The PDK used here is ASAP7 with modified .lib files: the timing, capacitance and power values were changed, while the .lef, .gds and wire RC files are unchanged. All results below are for the modified .lib, and differ from what the original PDK gives.

File: src/rtl/multicycle_pkg.sv
// Shared types and encodings for the multicycle RV32I control path.
// States, opcodes and datapath mux/ALU select codes live here.
package multicycle_pkg;

    localparam int unsigned XLEN = 32;

    typedef enum logic [3:0] {
        S_FETCH,
        S_DECODE,
        S_MEMADR,
        S_MEMREAD,
        S_MEMWB,
        S_MEMWRITE,
        S_EXEC_R,
        S_EXEC_I,
        S_ALUWB,
        S_BRANCH,
        S_JAL,
        S_JALR,
        S_JALR_PC,
        S_TRAP
    } mc_state_t;

    localparam logic [6:0] OP_LOAD   = 7'b0000011;
    localparam logic [6:0] OP_STORE  = 7'b0100011;
    localparam logic [6:0] OP_R      = 7'b0110011;
    localparam logic [6:0] OP_I      = 7'b0010011;
    localparam logic [6:0] OP_BRANCH = 7'b1100011;
    localparam logic [6:0] OP_JAL    = 7'b1101111;
    localparam logic [6:0] OP_JALR   = 7'b1100111;

    localparam logic [6:0] F7_BASE = 7'b0000000;
    localparam logic [6:0] F7_ALT  = 7'b0100000;

    localparam logic [3:0] ALU_ADD = 4'b0000;
    localparam logic [3:0] ALU_SUB = 4'b0001;
    localparam logic [3:0] ALU_AND = 4'b0010;
    localparam logic [3:0] ALU_OR  = 4'b0011;
    localparam logic [3:0] ALU_XOR = 4'b0100;
    localparam logic [3:0] ALU_SRL = 4'b1000;
    localparam logic [3:0] ALU_SRA = 4'b1011;
    localparam logic [3:0] ALU_SLL = 4'b1101;

    localparam logic [2:0] IMM_I = 3'b000;
    localparam logic [2:0] IMM_S = 3'b001;
    localparam logic [2:0] IMM_B = 3'b010;
    localparam logic [2:0] IMM_J = 3'b011;

    localparam logic [1:0] SRCA_PC    = 2'b00;
    localparam logic [1:0] SRCA_OLDPC = 2'b01;
    localparam logic [1:0] SRCA_REGA  = 2'b10;

    localparam logic [1:0] SRCB_REGB = 2'b00;
    localparam logic [1:0] SRCB_IMM  = 2'b01;
    localparam logic [1:0] SRCB_FOUR = 2'b10;

    localparam logic [1:0] RES_ALUOUT = 2'b00;
    localparam logic [1:0] RES_DATA   = 2'b01;
    localparam logic [1:0] RES_ALU    = 2'b10;

endpackage

File: src/rtl/mc_alu_decoder.sv
// ALU operation select for the execute states; flags encodings
// that the core does not implement so the FSM can trap.
module mc_alu_decoder
    import multicycle_pkg::*;
(
    input  mc_state_t  state,
    input  logic [2:0] funct3,
    input  logic [6:0] funct7,
    output logic [3:0] alu_control,
    output logic       bad
);

    logic is_r;
    logic is_i;

    assign is_r = (state == S_EXEC_R);
    assign is_i = (state == S_EXEC_I);

    always_comb begin
        alu_control = ALU_ADD;
        bad         = 1'b0;
        if (is_r || is_i) begin
            case (funct3)
                3'b000: begin
                    if (is_r && funct7 == F7_ALT)
                        alu_control = ALU_SUB;
                    else if (is_r && funct7 != F7_BASE)
                        bad = 1'b1;
                end
                3'b001: begin
                    alu_control = ALU_SLL;
                    bad         = is_r;
                end
                3'b100: alu_control = ALU_XOR;
                3'b110: alu_control = ALU_OR;
                3'b111: alu_control = ALU_AND;
                3'b101: begin
                    if (funct7 == F7_ALT)
                        alu_control = ALU_SRA;
                    else if (funct7 == F7_BASE)
                        alu_control = ALU_SRL;
                    else
                        bad = 1'b1;
                end
                default: bad = 1'b1;
            endcase
        end
    end

endmodule

File: src/rtl/multicycle_ctrl.sv
// Main control FSM of the multicycle RV32I core: sequences the shared
// ALU, unified memory port, register file and holding registers.
module multicycle_ctrl
    import multicycle_pkg::*;
#(
    parameter int DATA_WIDTH = 32
) (
    input  logic       clk,
    input  logic       rst,
    input  logic [6:0] op,
    input  logic [2:0] funct3,
    input  logic [6:0] funct7,
    input  logic       zero,
    input  logic       mem_ready,
    output logic       pc_write,
    output logic       ir_write,
    output logic       adr_src,
    output logic       mem_read,
    output logic       mem_write,
    output logic       reg_write,
    output logic [1:0] alu_src_a,
    output logic [1:0] alu_src_b,
    output logic [3:0] alu_control,
    output logic [1:0] result_src,
    output logic [2:0] imm_src,
    output logic [2:0] addressing_control,
    output logic       instr_done,
    output logic       illegal
);

    if (DATA_WIDTH != XLEN) begin : g_nonstd_width
    end

    mc_state_t  state;
    mc_state_t  state_next;
    logic       illegal_q;
    logic [3:0] dec_alu;
    logic       dec_bad;
    logic       pc_w, ir_w, mr, mw, rw, done;

    mc_alu_decoder u_alu_dec (
        .state       (state),
        .funct3      (funct3),
        .funct7      (funct7),
        .alu_control (dec_alu),
        .bad         (dec_bad)
    );

    always_ff @(posedge clk) begin
        if (rst) begin
            state     <= S_FETCH;
            illegal_q <= 1'b0;
        end else begin
            state <= state_next;
            if (state_next == S_TRAP)
                illegal_q <= 1'b1;
        end
    end

    always_comb begin
        state_next         = state;
        pc_w               = 1'b0;
        ir_w               = 1'b0;
        mr                 = 1'b0;
        mw                 = 1'b0;
        rw                 = 1'b0;
        done               = 1'b0;
        adr_src            = 1'b0;
        alu_src_a          = SRCA_PC;
        alu_src_b          = SRCB_REGB;
        alu_control        = ALU_ADD;
        result_src         = RES_ALUOUT;
        imm_src            = IMM_I;
        addressing_control = 3'b000;
        unique case (state)
            S_FETCH: begin
                mr         = 1'b1;
                alu_src_b  = SRCB_FOUR;
                result_src = RES_ALU;
                if (mem_ready) begin
                    ir_w       = 1'b1;
                    pc_w       = 1'b1;
                    state_next = S_DECODE;
                end
            end
            S_DECODE: begin
                alu_src_a = SRCA_OLDPC;
                alu_src_b = SRCB_IMM;
                if (op == OP_BRANCH)
                    imm_src = IMM_B;
                else if (op == OP_JAL)
                    imm_src = IMM_J;
                case (op)
                    OP_LOAD,
                    OP_STORE:  state_next = S_MEMADR;
                    OP_R:      state_next = S_EXEC_R;
                    OP_I:      state_next = S_EXEC_I;
                    OP_BRANCH: state_next = S_BRANCH;
                    OP_JAL:    state_next = S_JAL;
                    OP_JALR:   state_next = S_JALR;
                    default:   state_next = S_TRAP;
                endcase
            end
            S_MEMADR: begin
                alu_src_a          = SRCA_REGA;
                alu_src_b          = SRCB_IMM;
                addressing_control = funct3;
                imm_src    = (op == OP_STORE) ? IMM_S : IMM_I;
                state_next = (op == OP_STORE) ? S_MEMWRITE
                                              : S_MEMREAD;
            end
            S_MEMREAD: begin
                mr                 = 1'b1;
                adr_src            = 1'b1;
                addressing_control = funct3;
                if (mem_ready)
                    state_next = S_MEMWB;
            end
            S_MEMWB: begin
                result_src         = RES_DATA;
                rw                 = 1'b1;
                done               = 1'b1;
                addressing_control = funct3;
                state_next         = S_FETCH;
            end
            S_MEMWRITE: begin
                mw                 = 1'b1;
                adr_src            = 1'b1;
                addressing_control = funct3;
                if (mem_ready) begin
                    done       = 1'b1;
                    state_next = S_FETCH;
                end
            end
            S_EXEC_R, S_EXEC_I: begin
                alu_src_a   = SRCA_REGA;
                alu_src_b   = (state == S_EXEC_I) ? SRCB_IMM
                                                  : SRCB_REGB;
                alu_control = dec_alu;
                state_next  = dec_bad ? S_TRAP : S_ALUWB;
            end
            S_ALUWB: begin
                rw         = 1'b1;
                done       = 1'b1;
                state_next = S_FETCH;
            end
            S_BRANCH: begin
                alu_src_a   = SRCA_REGA;
                alu_control = ALU_SUB;
                if (funct3 == 3'b000 || funct3 == 3'b001) begin
                    // bne takes the branch on a non-zero difference
                    pc_w       = zero ^ funct3[0];
                    done       = 1'b1;
                    state_next = S_FETCH;
                end else begin
                    state_next = S_TRAP;
                end
            end
            S_JAL: begin
                alu_src_a  = SRCA_OLDPC;
                alu_src_b  = SRCB_FOUR;
                pc_w       = 1'b1;
                state_next = S_ALUWB;
            end
            S_JALR: begin
                alu_src_a  = SRCA_OLDPC;
                alu_src_b  = SRCB_FOUR;
                result_src = RES_ALU;
                rw         = 1'b1;
                state_next = S_JALR_PC;
            end
            S_JALR_PC: begin
                alu_src_a  = SRCA_REGA;
                alu_src_b  = SRCB_IMM;
                result_src = RES_ALU;
                pc_w       = 1'b1;
                done       = 1'b1;
                state_next = S_FETCH;
            end
            S_TRAP: state_next = S_TRAP;
            default: state_next = S_TRAP;
        endcase
    end

    assign pc_write   = pc_w & ~rst;
    assign ir_write   = ir_w & ~rst;
    assign mem_read   = mr & ~rst;
    assign mem_write  = mw & ~rst;
    assign reg_write  = rw & ~rst;
    assign instr_done = done & ~rst;
    assign illegal    = illegal_q;

endmodule
File: config.mk
export PLATFORM = asap7
export DESIGN_NAME = multicycle_ctrl
export DESIGN_NICKNAME = d
export VERILOG_FILES = /design/src/rtl/multicycle_pkg.sv /design/src/rtl/mc_alu_decoder.sv /design/src/rtl/multicycle_ctrl.sv
export SDC_FILE = /design/constraint.sdc
export NUM_CORES = 1
export LEC_CHECK = 0
export ABC_AREA = 1
export BC_NLDM_LIB_FILES = /design/modified/asap7sc7p5t_AO_RVT_FF_nldm_211120.lib /design/modified/asap7sc7p5t_INVBUF_RVT_FF_nldm_220122.lib /design/modified/asap7sc7p5t_OA_RVT_FF_nldm_211120.lib /design/modified/asap7sc7p5t_SIMPLE_RVT_FF_nldm_211120.lib /design/modified/asap7sc7p5t_SEQ_RVT_FF_nldm_220123.lib
export BUFFER_PORTS_ARGS = -buffer_cell BUFx2_ASAP7_75t_R
export CAP_MARGIN = 20
export CORE_MARGIN = 1
export CORE_UTILIZATION = 45
export CORNER = BC
export CTS_CLUSTER_DIAMETER = 15
export CTS_CLUSTER_SIZE = 40
export DETAILED_ROUTE_END_ITERATION = 8
export PLACE_DENSITY = 0.75
export SLEW_MARGIN = 20
export SYNTH_ARGS = -nofsm -noshare
export SYNTH_HDL_FRONTEND = slang
export SYNTH_SLANG_ARGS = --single-unit
File: constraint.sdc
# times in ps, capacitances in fF
create_clock -name clk -period 305 [get_ports clk]
set_input_delay 61 -clock clk [delete_from_list [all_inputs] [get_ports clk]]
set_output_delay 61 -clock clk [all_outputs]
set_load 2 [all_outputs]
File: asap7_excerpts/config.mk
# From asap7/config.mk (excerpt)
# The design's config.mk overrides what is set with ?=.
export DONT_USE_CELLS          = *x1p*_ASAP7* *xp*_ASAP7*
export DONT_USE_CELLS          += SDF* ICG*
export IO_PLACER_H             ?= M4
export IO_PLACER_V             ?= M5
export PLACE_DENSITY ?= 0.60
export MIN_ROUTING_LAYER       ?= M2
export MIN_CLK_ROUTING_LAYER   ?= M4
export MAX_ROUTING_LAYER       ?= M7
File: asap7_excerpts/tech.lef
# From asap7/lef/asap7_tech_1x_201209.lef (excerpt)
LAYER M2
  TYPE ROUTING ;
  DIRECTION HORIZONTAL ;
  WIDTH 0.018 ;
  PITCH 0.045 0.036 ;
END M2
LAYER M3
  TYPE ROUTING ;
  DIRECTION VERTICAL ;
  PITCH 0.036 ;
  WIDTH 0.018 ;
END M3
LAYER M4
  TYPE ROUTING ;
  DIRECTION HORIZONTAL ;
  PITCH 0.048 ;
  WIDTH 0.024 ;
END M4
LAYER M5
  TYPE ROUTING ;
  DIRECTION VERTICAL ;
  PITCH 0.048 ;
  WIDTH 0.024 ;
END M5
LAYER M6
  TYPE ROUTING ;
  DIRECTION HORIZONTAL ;
  PITCH 0.064 ;
  WIDTH 0.032 ;
END M6
LAYER M7
  TYPE ROUTING ;
  DIRECTION VERTICAL ;
  PITCH 0.064 ;
  WIDTH 0.032 ;
  TYPE ROUTING ;
  DIRECTION VERTICAL ;
END M7
# From asap7/lef/asap7sc7p5t_28_R_1x_220121a.lef (excerpt)
SITE asap7sc7p5t
  CLASS CORE ;
  SIZE 0.054 BY 0.270 ;
END asap7sc7p5t
File: asap7_excerpts/setRC.tcl
# From asap7/setRC.tcl (excerpt)
# kohm/um and fF/um, for estimates until the routed wires are extracted.
set_layer_rc -layer M2 -resistance 4.62311E-02 -capacitance 1.84542E-01
set_layer_rc -layer M3 -resistance 3.63251E-02 -capacitance 1.53955E-01
set_layer_rc -layer M4 -resistance 2.03083E-02 -capacitance 1.89434E-01
set_layer_rc -layer M5 -resistance 1.93005E-02 -capacitance 1.71593E-01
set_layer_rc -layer M6 -resistance 1.18619E-02 -capacitance 1.76146E-01
set_layer_rc -layer M7 -resistance 1.25311E-02 -capacitance 1.47030E-01
set_wire_rc -signal -resistance 3.23151E-02 -capacitance 1.73323E-01
set_wire_rc -clock -resistance 5.13971E-02 -capacitance 1.44549E-01
File: asap7_excerpts/modified/cells.lib
/* Modified .lib (not the original ASAP7 values) */
/* Excerpt of the modified library that the flow read. It holds, for a selection of cell families,
   the type with the most instances after synthesis (run 1). It also covers part of the worst setup
   path after synthesis (run 1). Some of that path's arcs have their delay table, with only the
   index points near the path's slews and loads. Of an arc's conditions, only those that set its
   delay on the path are kept. Further tables are examples, with their first few index points only.
   Units and nominal conditions, the same in each file, are given once. Everything else is left out.
   */
/* /design/modified/asap7sc7p5t_AO_RVT_FF_nldm_211120.lib (modified) */
library (asap7sc7p5t_AO_RVT_FF_nldm_211120) {
  delay_model : table_lookup;
  capacitive_load_unit (1,ff);
  leakage_power_unit : "1pW";
  time_unit : "1ps";
  voltage_unit : "1V";
  nom_voltage : 0.77;
  lu_table_template (delay_template_7x7_x1) {
    variable_1 : input_net_transition;
    variable_2 : total_output_net_capacitance;
  }
  cell (AOI21x1_ASAP7_75t_R) {
    area : 0.11664;
    leakage_power () {
      value : 91.2956;
    }
    pin (Y) {
      direction : output;
      function : "(!A1 * !B) + (!A2 * !B)";
      max_capacitance : 23.04;
      timing () {
        related_pin : "A1";
        timing_sense : negative_unate;
        timing_type : combinational;
        cell_rise (delay_template_7x7_x1) {
          index_1 ("5, 10");
          index_2 ("0.36, 0.72, 1.44");
          values ( \
            "8.71348, 10.2264, 13.109", \
            "10.0862, 11.7681, 14.7006" \
          );
        }
      }
    }
    pin (A1) {
      direction : input;
      capacitance : 1.00423;
    }
    pin (A2) {
      direction : input;
      capacitance : 0.882714;
    }
    pin (B) {
      direction : input;
      capacitance : 1.00571;
    }
  }
}
/* /design/modified/asap7sc7p5t_INVBUF_RVT_FF_nldm_220122.lib (modified) */
library (asap7sc7p5t_INVBUF_RVT_FF_nldm_211120) {
  lu_table_template (delay_template_7x7_x1) {
    variable_1 : input_net_transition;
    variable_2 : total_output_net_capacitance;
  }
  cell (BUFx2_ASAP7_75t_R) {
    area : 0.0729;
    leakage_power () {
      value : 188.744;
    }
    pin (Y) {
      direction : output;
      function : "A";
      max_capacitance : 92.16;
      timing () {
        related_pin : "A";
        timing_sense : positive_unate;
        timing_type : combinational;
        cell_rise (delay_template_7x7_x1) {
          index_1 ("5, 10");
          index_2 ("2.88, 5.76");
          values ( \
            "19.3866, 24.636", \
            "21.3528, 26.6054" \
          );
        }
      }
    }
    pin (A) {
      direction : input;
      capacitance : 0.41547;
    }
  }
  cell (INVx1_ASAP7_75t_R) {
    area : 0.04374;
    leakage_power () {
      value : 35.2255;
    }
    pin (Y) {
      direction : output;
      function : "!A";
      max_capacitance : 46.08;
    }
    pin (A) {
      direction : input;
      capacitance : 0.45809;
    }
  }
  cell (INVx2_ASAP7_75t_R) {
    area : 0.05832;
    pin (Y) {
      direction : output;
      function : "!A";
      max_capacitance : 92.16;
      timing () {
        related_pin : "A";
        timing_sense : negative_unate;
        timing_type : combinational;
        cell_rise (delay_template_7x7_x1) {
          index_1 ("20, 40");
          index_2 ("1.44, 2.88");
          values ( \
            "14.6183, 19.9353", \
            "19.4311, 26.4634" \
          );
        }
        cell_fall (delay_template_7x7_x1) {
          index_1 ("20, 40, 80");
          index_2 ("1.44, 2.88");
          values ( \
            "12.4393, 17.4268", \
            "15.6109, 22.3512", \
            "19.288, 28.2301" \
          );
        }
      }
    }
    pin (A) {
      direction : input;
      capacitance : 0.884702;
    }
  }
}
/* /design/modified/asap7sc7p5t_OA_RVT_FF_nldm_211120.lib (modified) */
library (asap7sc7p5t_OA_RVT_FF_nldm_211120) {
  lu_table_template (delay_template_7x7_x1) {
    variable_1 : input_net_transition;
    variable_2 : total_output_net_capacitance;
  }
  power_lut_template (power_template_7x7_x1) {
    variable_1 : input_transition_time;
    variable_2 : total_output_net_capacitance;
  }
  cell (OAI21x1_ASAP7_75t_R) {
    area : 0.11664;
    leakage_power () {
      value : 196.885;
    }
    pin (Y) {
      direction : output;
      function : "(!A1 * !A2) + (!B)";
      max_capacitance : 46.08;
      internal_power () {
        related_pin : "B";
        when : "(!A1 * A2)";
        rise_power (power_template_7x7_x1) {
          index_1 ("5, 10");
          index_2 ("0.72, 1.44, 2.88");
          values ( \
            "0.60973, 0.62152, 0.637918", \
            "0.595605, 0.602719, 0.617751" \
          );
        }
      }
    }
    pin (A1) {
      direction : input;
      capacitance : 1.01615;
    }
    pin (A2) {
      direction : input;
      capacitance : 0.884714;
    }
    pin (B) {
      direction : input;
      capacitance : 1.13069;
    }
  }
  cell (OAI22x1_ASAP7_75t_R) {
    area : 0.1458;
    pin (Y) {
      direction : output;
      function : "(!A1 * !A2) + (!B1 * !B2)";
      max_capacitance : 46.08;
      timing () {
        related_pin : "A2";
        timing_sense : negative_unate;
        timing_type : combinational;
        when : "(!A1 * B1 * !B2)";
        cell_rise (delay_template_7x7_x1) {
          index_1 ("10, 20");
          index_2 ("0.72, 1.44");
          values ( \
            "9.75734, 11.9253", \
            "12.2102, 14.9998" \
          );
        }
      }
    }
    pin (A1) {
      direction : input;
      capacitance : 0.982065;
    }
    pin (A2) {
      direction : input;
      capacitance : 1.09486;
    }
    pin (B1) {
      direction : input;
      capacitance : 0.9056;
    }
    pin (B2) {
      direction : input;
      capacitance : 1.02439;
    }
  }
}
/* /design/modified/asap7sc7p5t_SIMPLE_RVT_FF_nldm_211120.lib (modified) */
library (asap7sc7p5t_SIMPLE_RVT_FF_nldm_250407) {
  lu_table_template (delay_template_7x7) {
    variable_1 : input_net_transition;
    variable_2 : total_output_net_capacitance;
  }
  power_lut_template (power_template_7x7) {
    variable_1 : input_transition_time;
    variable_2 : total_output_net_capacitance;
  }
  cell (AND3x1_ASAP7_75t_R) {
    area : 0.08748;
    cell_leakage_power : 72.865;
    leakage_power () {
      value : 72.865;
    }
    pin (Y) {
      direction : output;
      function : "(A * B * C)";
      max_capacitance : 46.08;
      timing () {
        related_pin : "A";
        timing_sense : positive_unate;
        timing_type : combinational;
        cell_rise (delay_template_7x7) {
          index_1 ("5, 10");
          index_2 ("0.72, 1.44, 2.88");
          values ( \
            "25.655, 29.8246, 36.9445", \
            "27.7003, 31.8467, 38.9555" \
          );
        }
      }
    }
    pin (A) {
      direction : input;
      capacitance : 0.555324;
    }
    pin (B) {
      direction : input;
      capacitance : 0.52058;
    }
    pin (C) {
      direction : input;
      capacitance : 0.548604;
    }
  }
  cell (NAND2x1_ASAP7_75t_R) {
    area : 0.08748;
    cell_leakage_power : 136.553;
    leakage_power () {
      value : 136.553;
    }
    pin (Y) {
      direction : output;
      function : "(!A) + (!B)";
      max_capacitance : 46.08;
      timing () {
        related_pin : "A";
        timing_sense : negative_unate;
        timing_type : combinational;
        cell_fall (delay_template_7x7) {
          index_1 ("5, 10");
          index_2 ("0.72, 1.44, 2.88");
          values ( \
            "7.59682, 9.60675, 13.5392", \
            "8.7458, 10.9773, 14.9624" \
          );
        }
      }
      internal_power () {
        related_pin : "B";
        rise_power (power_template_7x7) {
          index_1 ("5, 10, 20");
          index_2 ("0.72, 1.44");
          values ( \
            "0.388488, 0.424743", \
            "0.354324, 0.385779", \
            "0.342246, 0.361063" \
          );
        }
      }
    }
    pin (A) {
      direction : input;
      capacitance : 0.906343;
    }
    pin (B) {
      direction : input;
      capacitance : 0.907662;
    }
  }
  cell (NOR2x1_ASAP7_75t_R) {
    area : 0.08748;
    cell_leakage_power : 54.13;
    leakage_power () {
      value : 54.13;
    }
    pin (Y) {
      direction : output;
      function : "(!A * !B)";
      max_capacitance : 46.08;
      timing () {
        related_pin : "A";
        timing_sense : negative_unate;
        timing_type : combinational;
        cell_fall (delay_template_7x7) {
          index_1 ("5, 10, 20");
          index_2 ("1.44, 2.88");
          values ( \
            "13.2139, 18.4135", \
            "15.5177, 20.7483", \
            "19.7097, 25.4947" \
          );
        }
      }
      internal_power () {
        related_pin : "B";
        rise_power (power_template_7x7) {
          index_1 ("5, 10");
          index_2 ("0.72, 1.44, 2.88");
          values ( \
            "0.553638, 0.566433, 0.576723", \
            "0.539413, 0.550023, 0.564006" \
          );
        }
      }
    }
    pin (A) {
      direction : input;
      capacitance : 0.936918;
    }
    pin (B) {
      direction : input;
      capacitance : 0.949603;
    }
  }
  cell (OR4x1_ASAP7_75t_R) {
    area : 0.10206;
    cell_leakage_power : 114.044;
    leakage_power () {
      value : 114.044;
    }
    pin (Y) {
      direction : output;
      function : "(A) + (B) + (C) + (D)";
      max_capacitance : 46.08;
      timing () {
        related_pin : "A";
        timing_sense : positive_unate;
        timing_type : combinational;
        cell_rise (delay_template_7x7) {
          index_1 ("5, 10, 20");
          index_2 ("0.72, 1.44");
          values ( \
            "14.4995, 17.4933", \
            "16.5712, 19.5686", \
            "19.427, 22.4842" \
          );
        }
      }
    }
    pin (A) {
      direction : input;
      capacitance : 0.65693;
    }
    pin (B) {
      direction : input;
      capacitance : 0.613645;
    }
    pin (C) {
      direction : input;
      capacitance : 0.612334;
    }
    pin (D) {
      direction : input;
      capacitance : 0.630443;
    }
  }
  cell (TIELOx1_ASAP7_75t_R) {
    area : 0.04374;
    cell_leakage_power : 2.48533;
    leakage_power () {
      value : 2.48533;
    }
    pin (L) {
      direction : output;
      function : "0";
    }
  }
  cell (XOR2x2_ASAP7_75t_R) {
    area : 0.16038;
    cell_leakage_power : 362.756;
    leakage_power () {
      value : 362.756;
    }
    pin (Y) {
      direction : output;
      function : "(A * !B) + (!A * B)";
      max_capacitance : 92.16;
      timing () {
        related_pin : "A";
        timing_sense : non_unate;
        timing_type : combinational;
        cell_rise (delay_template_7x7) {
          index_1 ("5, 10");
          index_2 ("1.44, 2.88");
          values ( \
            "47.6459, 52.9783", \
            "50.6725, 56.0134" \
          );
        }
      }
    }
    pin (A) {
      direction : input;
      capacitance : 0.766786;
    }
    pin (B) {
      direction : input;
      capacitance : 0.83294;
    }
  }
}
/* /design/modified/asap7sc7p5t_SEQ_RVT_FF_nldm_220123.lib (modified) */
library (asap7sc7p5t_SEQ_RVT_FF_nldm_220123) {
  lu_table_template (delay_template_7x7) {
    variable_1 : input_net_transition;
    variable_2 : total_output_net_capacitance;
  }
  cell (DFFHQNx1_ASAP7_75t_R) {
    area : 0.2916;
    leakage_power () {
      value : 185.359;
    }
    pin (QN) {
      direction : output;
      function : "IQN";
      max_capacitance : 46.08;
      timing () {
        related_pin : "CLK";
        timing_sense : non_unate;
        timing_type : rising_edge;
        cell_rise (delay_template_7x7) {
          index_1 ("5, 10");
          index_2 ("0.72, 1.44, 2.88");
          values ( \
            "36.7928, 40.424, 46.3609", \
            "38.5073, 42.095, 48.0387" \
          );
        }
      }
    }
    pin (CLK) {
      direction : input;
      capacitance : 0.53767;
    }
    pin (D) {
      direction : input;
      capacitance : 0.639991;
    }
    ff (IQN,IQNN) {
      clocked_on : "CLK";
      next_state : "!D";
    }
  }
}
# results with the modified .lib
# [Use of the excerpt's cells after synthesis (run 1)]
[synth_cell_usage] lib_cell="NOR2x1" n=29 total_area_um2=2.537
[synth_cell_usage] lib_cell="INVx1" n=24 total_area_um2=1.050
[synth_cell_usage] lib_cell="NAND2x1" n=22 total_area_um2=1.925
[synth_cell_usage] lib_cell="OAI21x1" n=16 total_area_um2=1.866
[synth_cell_usage] lib_cell="INVx2" n=7 total_area_um2=0.408
[synth_cell_usage] lib_cell="AND3x1" n=6 total_area_um2=0.525
[synth_cell_usage] lib_cell="DFFHQNx1" n=5 total_area_um2=1.458
[synth_cell_usage] lib_cell="AOI21x1" n=5 total_area_um2=0.583
[synth_cell_usage] lib_cell="OR4x1" n=3 total_area_um2=0.306
[synth_cell_usage] lib_cell="BUFx2" n=3 total_area_um2=0.219
[synth_cell_usage] lib_cell="OAI22x1" n=2 total_area_um2=0.292
[synth_cell_usage] lib_cell="XOR2x2" n=1 total_area_um2=0.160
[synth_cell_usage] lib_cell="TIELOx1" n=1 total_area_um2=0.044
[synth_cell_usage] lib_cell="types not in the excerpt (19)" n=49 total_area_um2=6.532
[synth_cell_usage] lib_cell="total" n=173 total_area_um2=17.904

# [Cell delays on the worst setup path before layout (run 1)]
# OpenSTA, ideal clock, no wires.
[synth_launch] kind="input-to-output" input_arrival_ps=61.0
[synth_path_arcs] lib_cell="BUFx2" arc="A to Y" edge_in_out="rise to rise" input_transition_ps=0.0 load_cap_fF=3.78 arc_delay_ps=19.1
[synth_path_arcs] lib_cell="NOR2x1" arc="A to Y" edge_in_out="rise to fall" input_transition_ps=18.2 load_cap_fF=2.45 arc_delay_ps=23.0
[synth_path_arcs] lib_cell="INVx2" arc="A to Y" edge_in_out="fall to rise" input_transition_ps=27.8 load_cap_fF=2.71 arc_delay_ps=21.8
[synth_path_arcs] lib_cell="NOR2x1" arc="B to Y" edge_in_out="rise to fall" input_transition_ps=26.2 load_cap_fF=1.87 arc_delay_ps=20.8
[synth_path_arcs] lib_cell="INVx1" arc="A to Y" edge_in_out="fall to rise" input_transition_ps=32.1 load_cap_fF=0.52 arc_delay_ps=16.8
[synth_path_arcs] lib_cell="OA21x2" arc="B to Y" edge_in_out="rise to rise" input_transition_ps=19.7 load_cap_fF=0.91 arc_delay_ps=19.7
[synth_path_arcs] lib_cell="NAND2x1" arc="A to Y" edge_in_out="rise to fall" input_transition_ps=8.1 load_cap_fF=1.09 arc_delay_ps=9.4
[synth_path_arcs] lib_cell="OAI22x1" arc="A2 to Y" edge_in_out="fall to rise" input_transition_ps=16.1 load_cap_fF=0.88 arc_delay_ps=11.8
[synth_path_arcs] lib_cell="INVx2" arc="A to Y" edge_in_out="rise to fall" input_transition_ps=22.8 load_cap_fF=2.00 arc_delay_ps=14.9
[synth_capture] arrival_time_ps=218.3 required_ps=244.0 setup_slack_ps=25.7

# results with the modified .lib
==> flow_summary.ini, run 1 <==
[outcome]
status = finished, final reports clean

[detailed_routing]
routedWlPerCell_um = 1.24
finalWirelength_um = 349
drtPass1Iterations = 2
drcViolationCount = 0
route.vias.total = 1498
postRouteAntennaNets = 0
viasPerCell = 5.31
drtIter0Drc = 8

[worst_setup_path]
critPathMaxFanout = 5
critPathArrivalTime_ps = 240
crit_path_end_kind = primary output
crit_type = flop to primary output
startpoint_type = flop
critPathRequiredTime_ps = 244

[yosys]
synth_comb_area_leader = simple AND/OR/NAND/NOR gates
synthAdderAreaFrac_pct = 0
synth_compound_area_share_pct = 23.8
ys_warn_count = 1
postSynthCellCount = 173
synth.distinct_cells = 32
async_flop_share_pct = 0
mappedNetlistArea_um2 = 17.9
ys_seq_area_share_pct = 8.14
synth_xor_area_share_pct = 0.896
yosysTopAreaCellShare_pct = 14.2
syn_area_per_cell_um2 = 0.103
synth_seq_cells = 5
syn_nets = 194
synth_largest_area_cell = NOR2x1
yosys.area_share.simple_pct = 49.8
synthTopCellsByArea = NOR2x1 14%, NAND2x1 11%, OAI21x1 10%
synth_ff_type = DFFHQNx1

[floorplanning]
row_count = 23
die_height_um = 8.31
start_util_pct = 46.0
design.die.area_um2 = 69.0
boundaryPins = 45
die-width_um = 8.31
coreArea_um2 = 38.9

[timing]
slew_headroom_pct = 82.0
rsz0062_at_grt = yes
tightest_slew_ps = 57.6
setup_viol = 0
holdWs_ps = 58.9
period_minus_slack_ps = 301
hold_violations = 0
fmax_ghz = 3.32
fin_skew_ps = 1.85
maxSlewViolCount = 0
period_share_pct = 98.7

[grt]
grt_pass1_wl_um = 562
grt_overflow = 0
grt_max_degree = 11
grt_pass1_vias = 1407
grt_usage_pct = 6.31

[clocking]
clk_latency_ps = 35
clk_pin_slew_ps = 15
cts_tree = done
ctsRootBufferMaster = BUFx2
cts_sinks = 5
cts_htree_levels = 1
cts_buffers = 3
hold_buffers = 0
clock_path_buffers = 2

[power_and_ir_drop]
p_leak_nw = 28.9
p_total_mw = 0.202
powerDensity_mw_per_mm2 = 8280
ir_drop_v = 0.00173

[final_layout]
post-route-util_pct = 62.6
fin_nets = 258
syn_to_final_growth_pct = 36.0
mostFrequentLayoutCells = 43 x BUFx2, 27 x NOR2x1, 24 x BUFx3
drive_gt1_share_pct = 50.8
final_cell_area_um2 = 24.3
final_common_cell = BUFx2
antenna_cells = 0

[placement]
gp_congestion = 0.485
dp_hpwl_um = 304
io_buffer_count = 43
dpl-instance-area_um2 = 22.1

[flow_run]
max_cap_viol_count = 0

[min_path]
worstHoldPathType = flop to flop
## flip-flops by register name, indices dropped and copies added (netlist names)
| register | cells |
|---|---|
| state | 4 |
| illegal | 1 |
## timing repair
action                     in CTS  in global routing
gates resized for setup         5                 10
setup endpoints to repair       8                  6
setup buffers                   3                 13
pin swaps                       1                  7
## metal layers
metal  routed length (µm)  track usage [%]
M7                      0                0
M5                     17             2.63
M3                    176             12.9
M2                    124             13.1
M4                     32             2.13
M6                      0                0
## metrics by stage
stage	TNS [ps]	setup slack [ps]	cells
2_1_floorplan	0	25.7	173
3_3_place_gp	0	13.2	262
3_5_place_dp	0	10.8	262
4_1_cts	-4.63	-4.63	269
5_1_grt	-13.5	-3.94	282
6_report	0	4.04	282
## critical path, stage by stage, from the launching register on
cell	delay [ps]
DFFHQNx2	64
NAND2x2	27
INVx5	16
NAND2x2	19
INVx4	11
AO221x1	30
OA21x2	19
BUFx3	17
## report_power, final
part           total [mW]  internal, mW  switching (mW)
clock network      0.0352        0.0224          0.0129
registers          0.0429        0.0387         0.00418
logic               0.124        0.0701          0.0535
## Yosys cell counts (2+ instances only)
master	number
AOI21x1	5
BUFx6f	2
INVx1	24
INVx4	3
NOR2x1	29
NOR2x2	4
BUFx2	3
OA21x2	6
OR4x1	3
NAND3x1	6
NAND2x1	22
DFFHQNx1	5
OAI21x1	16
AND3x1	6
OAI22x1	2
AO21x1	3
INVx2	7
NAND2x2	11
INVx3	3
## kinds of logic (layout without fill, tap and decap cells)
logic type / Yosys count / after routing
AO/OA/AOI/OAI: 36 / 36
XOR/XNOR: 1 / 1
buffers and inverters: 46 / 109
flip-flops: 5 / 5
other: 1 / 1
AND/OR/NAND/NOR: 84 / 84
## final timing paths
check / start / to / slack (ps) / depth (start not counted)
setup reg to reg: state[2] / illegal / 51 / 10
hold / removal: illegal / illegal / 59 / 3
setup / recovery: state[2] / pc_write / 4 / 7
hold reg to reg: illegal / illegal / 59 / 3
## cell type report
class                      instances  area [µm²]
clock inverter                     1      0.0875
fill                             226        14.6
tap                               46        1.34
timing repair buffer              65        5.16
multi-input combinational        121        13.6
sequential                         5        1.50
inverter                          40        2.38
clock buffer                       3       0.219
tie                                1      0.0437
Note: power is estimated with default switching activity, not from simulation.
==> run 2, diff against run 1 <==
Clock period 305 ps to 360 ps, I/O delays scaled along.
# results with the modified .lib
==> run 2 against run 1 <==
Cell area fell by 9.9%; critical path depth did not move; critical endpoint unchanged; highest routed layer unchanged; hold slack improved by 1.2 ps; total power fell by 22%; critical path type unchanged; register-to-register slack improved by 64 ps; first-iteration DRC count rose by 13%.
==> flow_summary.ini, run 2 (synthesis gave the netlist of run 1 again) <==
[outcome]
status = finished, final reports clean

[power_and_ir_drop]
p_total_mw = 0.156
clkPwrFrac_pct = 23.4
ir_drop_v = 0.00156
comb_power_share_pct = 53.6
p_leak_nw = 23.6
internal_power_mw = 0.103
switching_share_pct = 33.9
powerDensity_mw_per_mm2 = 7130
power_switching_mw = 0.0530
power.share.sequential_pct = 23.0

[final_layout]
final_cell_area_um2 = 21.9
antenna_cells = 0
final_common_cell = BUFx2
syn_to_final_growth_pct = 22.6
mostFrequentLayoutCells = 46 x BUFx2, 29 x NOR2x1, 24 x INVx1
fin_nets = 236
largest_reg_flops = 4
post-route-util_pct = 56.4
top_register = state
drive_gt1_share_pct = 41.1
instances_no_fill = 260
fillers = 231

[clocking]
post-cts-setup-buffer-count = 0
clk_latency_ps = 33
cts_buffers = 3
ctsRootBufferMaster = BUFx2
clock_path_buffers = 2
ctsResizeCount = 0
hold_buffers = 0
cts_htree_levels = 1
cts_sinks = 5
clk_pin_slew_ps = 12
cts_tree = done

[timing]
setup_ws_ps = 16.5
hold_violations = 0
setup_tns_ps = 0
maxSlewViolCount = 0
fmax_ghz = 2.91
period_minus_slack_ps = 344
rsz0062_at_grt = no
period_share_pct = 95.4
tightest_slew_ps = 64.5
fin_skew_ps = 1.28
setup_viol = 0
slew_headroom_pct = 79.8
holdWs_ps = 60.1

[grt]
grt_pass1_wl_um = 534
grt.busiest_layer = M2
grt_usage_pct = 5.87
grt_overflow = 0
grtUsagem2_pct = 12.4
grt_max_degree = 11
grt_pass1_vias = 1362
grt_use_m3_pct = 11.7
grt_use_m4_pct = 2.62

[worst_setup_path]
path_buf_inv = 3
critPathArrivalTime_ps = 272
cp_top_family = flip-flops
cp_slowest_cell = DFFHQNx1
max_stage_delay_ps = 64
cp_common_cell = NAND2x2
startpoint_type = flop
critPathMaxFanout = 5
critPathRequiredTime_ps = 288
crit_path_end_kind = primary output
crit_chain = NAND2x2, INVx5, NAND2x2, INVx2, AO221x1, OA21x2, BUFx2
crit_type = flop to primary output

[floorplanning]
boundaryPins = 45
start_util_pct = 46.0
die_height_um = 8.31
design.die.area_um2 = 69.0
row_count = 23
die-width_um = 8.31
coreArea_um2 = 38.9

[placement]
dp_hpwl_um = 288
gp_congestion = 0.480
dp_cells = 256
io_buffer_count = 43
dp_worst_setup_slack_ps = 34.3
dpl-instance-area_um2 = 21.6

[detailed_routing]
drtPass1Iterations = 2
drcViolationCount = 0
finalWirelength_um = 308
viasPerCell = 5.24
drtIter0Drc = 9
route.vias.total = 1363
postRouteAntennaNets = 0
routedWlPerCell_um = 1.18

[min_path]
worstHoldPathType = flop to flop

[flow_run]
max_cap_viol_count = 0
-- run 2: final cells by class --
cell class | instances | area, µm² | area share (%)
clock buffer | 4 | 0.335 | 1.53
inverter | 40 | 2.30 | 10.5
multi-input combinational | 121 | 13.3 | 60.7
sequential | 5 | 1.46 | 6.64
tap | 46 | 1.34 | 6.11
tie | 1 | 0.0437 | 0.199
timing repair buffer | 43 | 3.13 | 14.3
-- run 2: final timing paths --
path,from,to,slack (ps),depth (start not counted)
max,state[3],pc_write,16,7
max reg2reg,state[3],illegal,114,9
min reg2reg,illegal,illegal,60,3
min,illegal,illegal,60,3
-- run 2: power by group through the flow --
stage	clock network, mW	registers, mW	logic, mW
after floorplan	0	0.0346	0.0684
after global placement	0	0.0368	0.0842
after detailed placement	0	0.0369	0.0844
after CTS	0.0367	0.0361	0.0845
after global routing	0.0382	0.0362	0.0878
final	0.0367	0.0360	0.0838
-- run 2: tightest hold or removal path: cells and delay by family (launching register included) --
family	cells	cell delay, ps
flops	1	37
simple gates	1	15
buf+inv	1	13
compound gates	1	7
-- run 2: metal layers --
layer | wire (µm) | vias to the layer above
M1 | - | 615
M2 | 112 | 664
M3 | 141 | 61
M4 | 34 | 23
M5 | 19 | 0
M6 | 0 | 0
M7 | 0 | -
==> run 3, diff against run 2 <==
Settings changed: CELL_PAD_IN_SITES_DETAIL_PLACEMENT set to 0, CELL_PAD_IN_SITES_GLOBAL_PLACEMENT set to 1, CORE_UTILIZATION 45 to 41, PLACE_DENSITY 0.75 to 0.9.
# results with the modified .lib
==> run 3 against run 2 <==
Routed wire length grew 4.2%; utilization is 4.4 points lower; cell area up 0.27%; hold slack worse by 0.83 ps; sequential power hardly changed; critical path depth unchanged; non-clock buffer count did not move.
==> flow_summary.ini, run 3 (synthesis gave the netlist of run 1 again) <==
[outcome]
status = finished, final reports clean

[worst_setup_path]
r2r_slack_ps = 114
reg2reg_to = illegal
path_buf_inv = 3
startpoint_type = flop
crit_chain = NAND2x2, INVx5, NAND2x2, INVx2, AO221x1, OA21x2, BUFx2
crit_type = flop to primary output
rr_worst_depth = 9
critPathMaxFanout = 5
cp_common_cell = NAND2x2
critPathArrivalTime_ps = 272
crit_path_end_kind = primary output
cp_top_family = flip-flops
critPathRequiredTime_ps = 288
max_stage_delay_ps = 64
r2r_start = state[3]
cp_slowest_cell = DFFHQNx1

[min_path]
hold_start = illegal
whs_path_depth = 3
worst_hold_path.endpoint = illegal
worstHoldPathType = flop to flop

[detailed_routing]
dr_wl_m3_um = 144
dr_wl_m4_um = 24
route.vias.total = 1389
drtIter0Drc = 10
finalWirelength_um = 321
drtPass1Iterations = 4
routedWlPerCell_um = 1.23
wl_m2_um = 135
viasPerCell = 5.30
drcViolationCount = 0
postRouteAntennaNets = 0

[final_layout]
multiInputGateArea_um2 = 13.3
fin_nets = 236
fillers = 254
largest_reg_flops = 4
post-route-util_pct = 52.0
seqCellArea_um2 = 1.46
mostFrequentLayoutCells = 46 x BUFx2, 29 x NOR2x1, 24 x INVx1
drive_gt1_share_pct = 41.1
syn_to_final_growth_pct = 22.9
antenna_cells = 0
final_common_cell = BUFx2
top_register = state

[floorplanning]
coreArea_um2 = 42.3
start_util_pct = 42.3
row_count = 24
boundaryPins = 45
design.die.area_um2 = 74.1
die_height_um = 8.61
die-width_um = 8.61

[power_and_ir_drop]
p_leak_nw = 23.6
powerDensity_mw_per_mm2 = 7130
ir_drop_v = 0.00183

[placement]
gp_congestion = 0.499
io_buffer_count = 43
dp_hpwl_um = 296

[grt]
grt_pass1_wl_um = 551
grt_overflow = 0
grt_max_degree = 11
grt_pass1_vias = 1341
grt_usage_pct = 5.59

[clocking]
clk_latency_ps = 33
hold_buffers = 0
ctsResizeCount = 0
clock_path_buffers = 2
post-cts-setup-buffer-count = 0
cts_htree_levels = 1
ctsRootBufferMaster = BUFx2
clk_pin_slew_ps = 12
cts_tree = done
cts_sinks = 5
cts_buffers = 3

[timing]
setup_viol = 0
fmax_ghz = 2.90
rsz0062_at_grt = no
tightest_slew_ps = 64.6
fin_skew_ps = 1.33
holdWs_ps = 59.3
slew_headroom_pct = 79.8
hold_violations = 0
period_share_pct = 95.7
maxSlewViolCount = 0
period_minus_slack_ps = 344
setup_tns_ps = 0

[flow_run]
max_cap_viol_count = 0
[run 3: cell counts in the layout (fill, tap and decap cells not counted)]
Identical to the previous run, type by type.
[run 3: worst max-delay path by stage]
stage	startpoint	endpoint	slack, ps	depth (start not counted)
after floorplan	funct3[1]	alu_control[0]	59	9
after global placement	funct3[1]	alu_control[0]	38	10
after detailed placement	funct3[1]	alu_control[0]	34	10
after CTS	state[3]	pc_write	15	7
after global routing	state[3]	pc_write	7	7
final	state[3]	pc_write	16	7
[run 3: metrics by stage]
step	worst slack, ps	total power, mW	std cells	area [µm²]
after floorplan	58.7	0.103	173	17.9
after CTS	14.9	0.158	262	22.0
after global placement	37.9	0.121	258	21.7
after detailed placement	34.1	0.121	258	21.7
final	15.6	0.157	262	22.0
after global routing	6.60	0.163	262	22.0
[run 3: tightest hold or removal path, delay by kind of cell (launching register included)]
family,cells,cell delay [ps]
and+or+nand+nor,1,15
buffers and inverters,1,13
DFF,1,37
AOI/OAI and AO/OA,1,7
[run 3: power breakdown]
| group | leakage, nW | switching (mW) | total, mW | internal, mW |
|---|---|---|---|---|
| clock network | 0.495 | 0.00829 | 0.0368 | 0.0286 |
| logic | 22.1 | 0.0416 | 0.0839 | 0.0423 |
| registers | 0.999 | 0.00350 | 0.0360 | 0.0325 |
[run 3: area by class of cell]
type / count / area share (%)
Clock buffer: 4 / 1.52
Tap cell: 48 / 6.36
Inverter: 40 / 10.5
Timing Repair Buffer: 43 / 14.2
Multi-Input combinational cell: 121 / 60.6
Tie cell: 1 / 0.199
Sequential cell: 5 / 6.63
[run 3: layer usage]
| layer | up-vias | GRT usage [%] | share of wire, % |
|---|---|---|---|
| M5 | 0 | 2.30 | 5.6 |
| M1 | 615 | - | - |
| M4 | 23 | 2.41 | 7.5 |
| M7 | - | 0 | 0 |
| M2 | 695 | 11.7 | 42 |
| M6 | 0 | 0 | 0 |
| M3 | 56 | 10.8 | 45 |
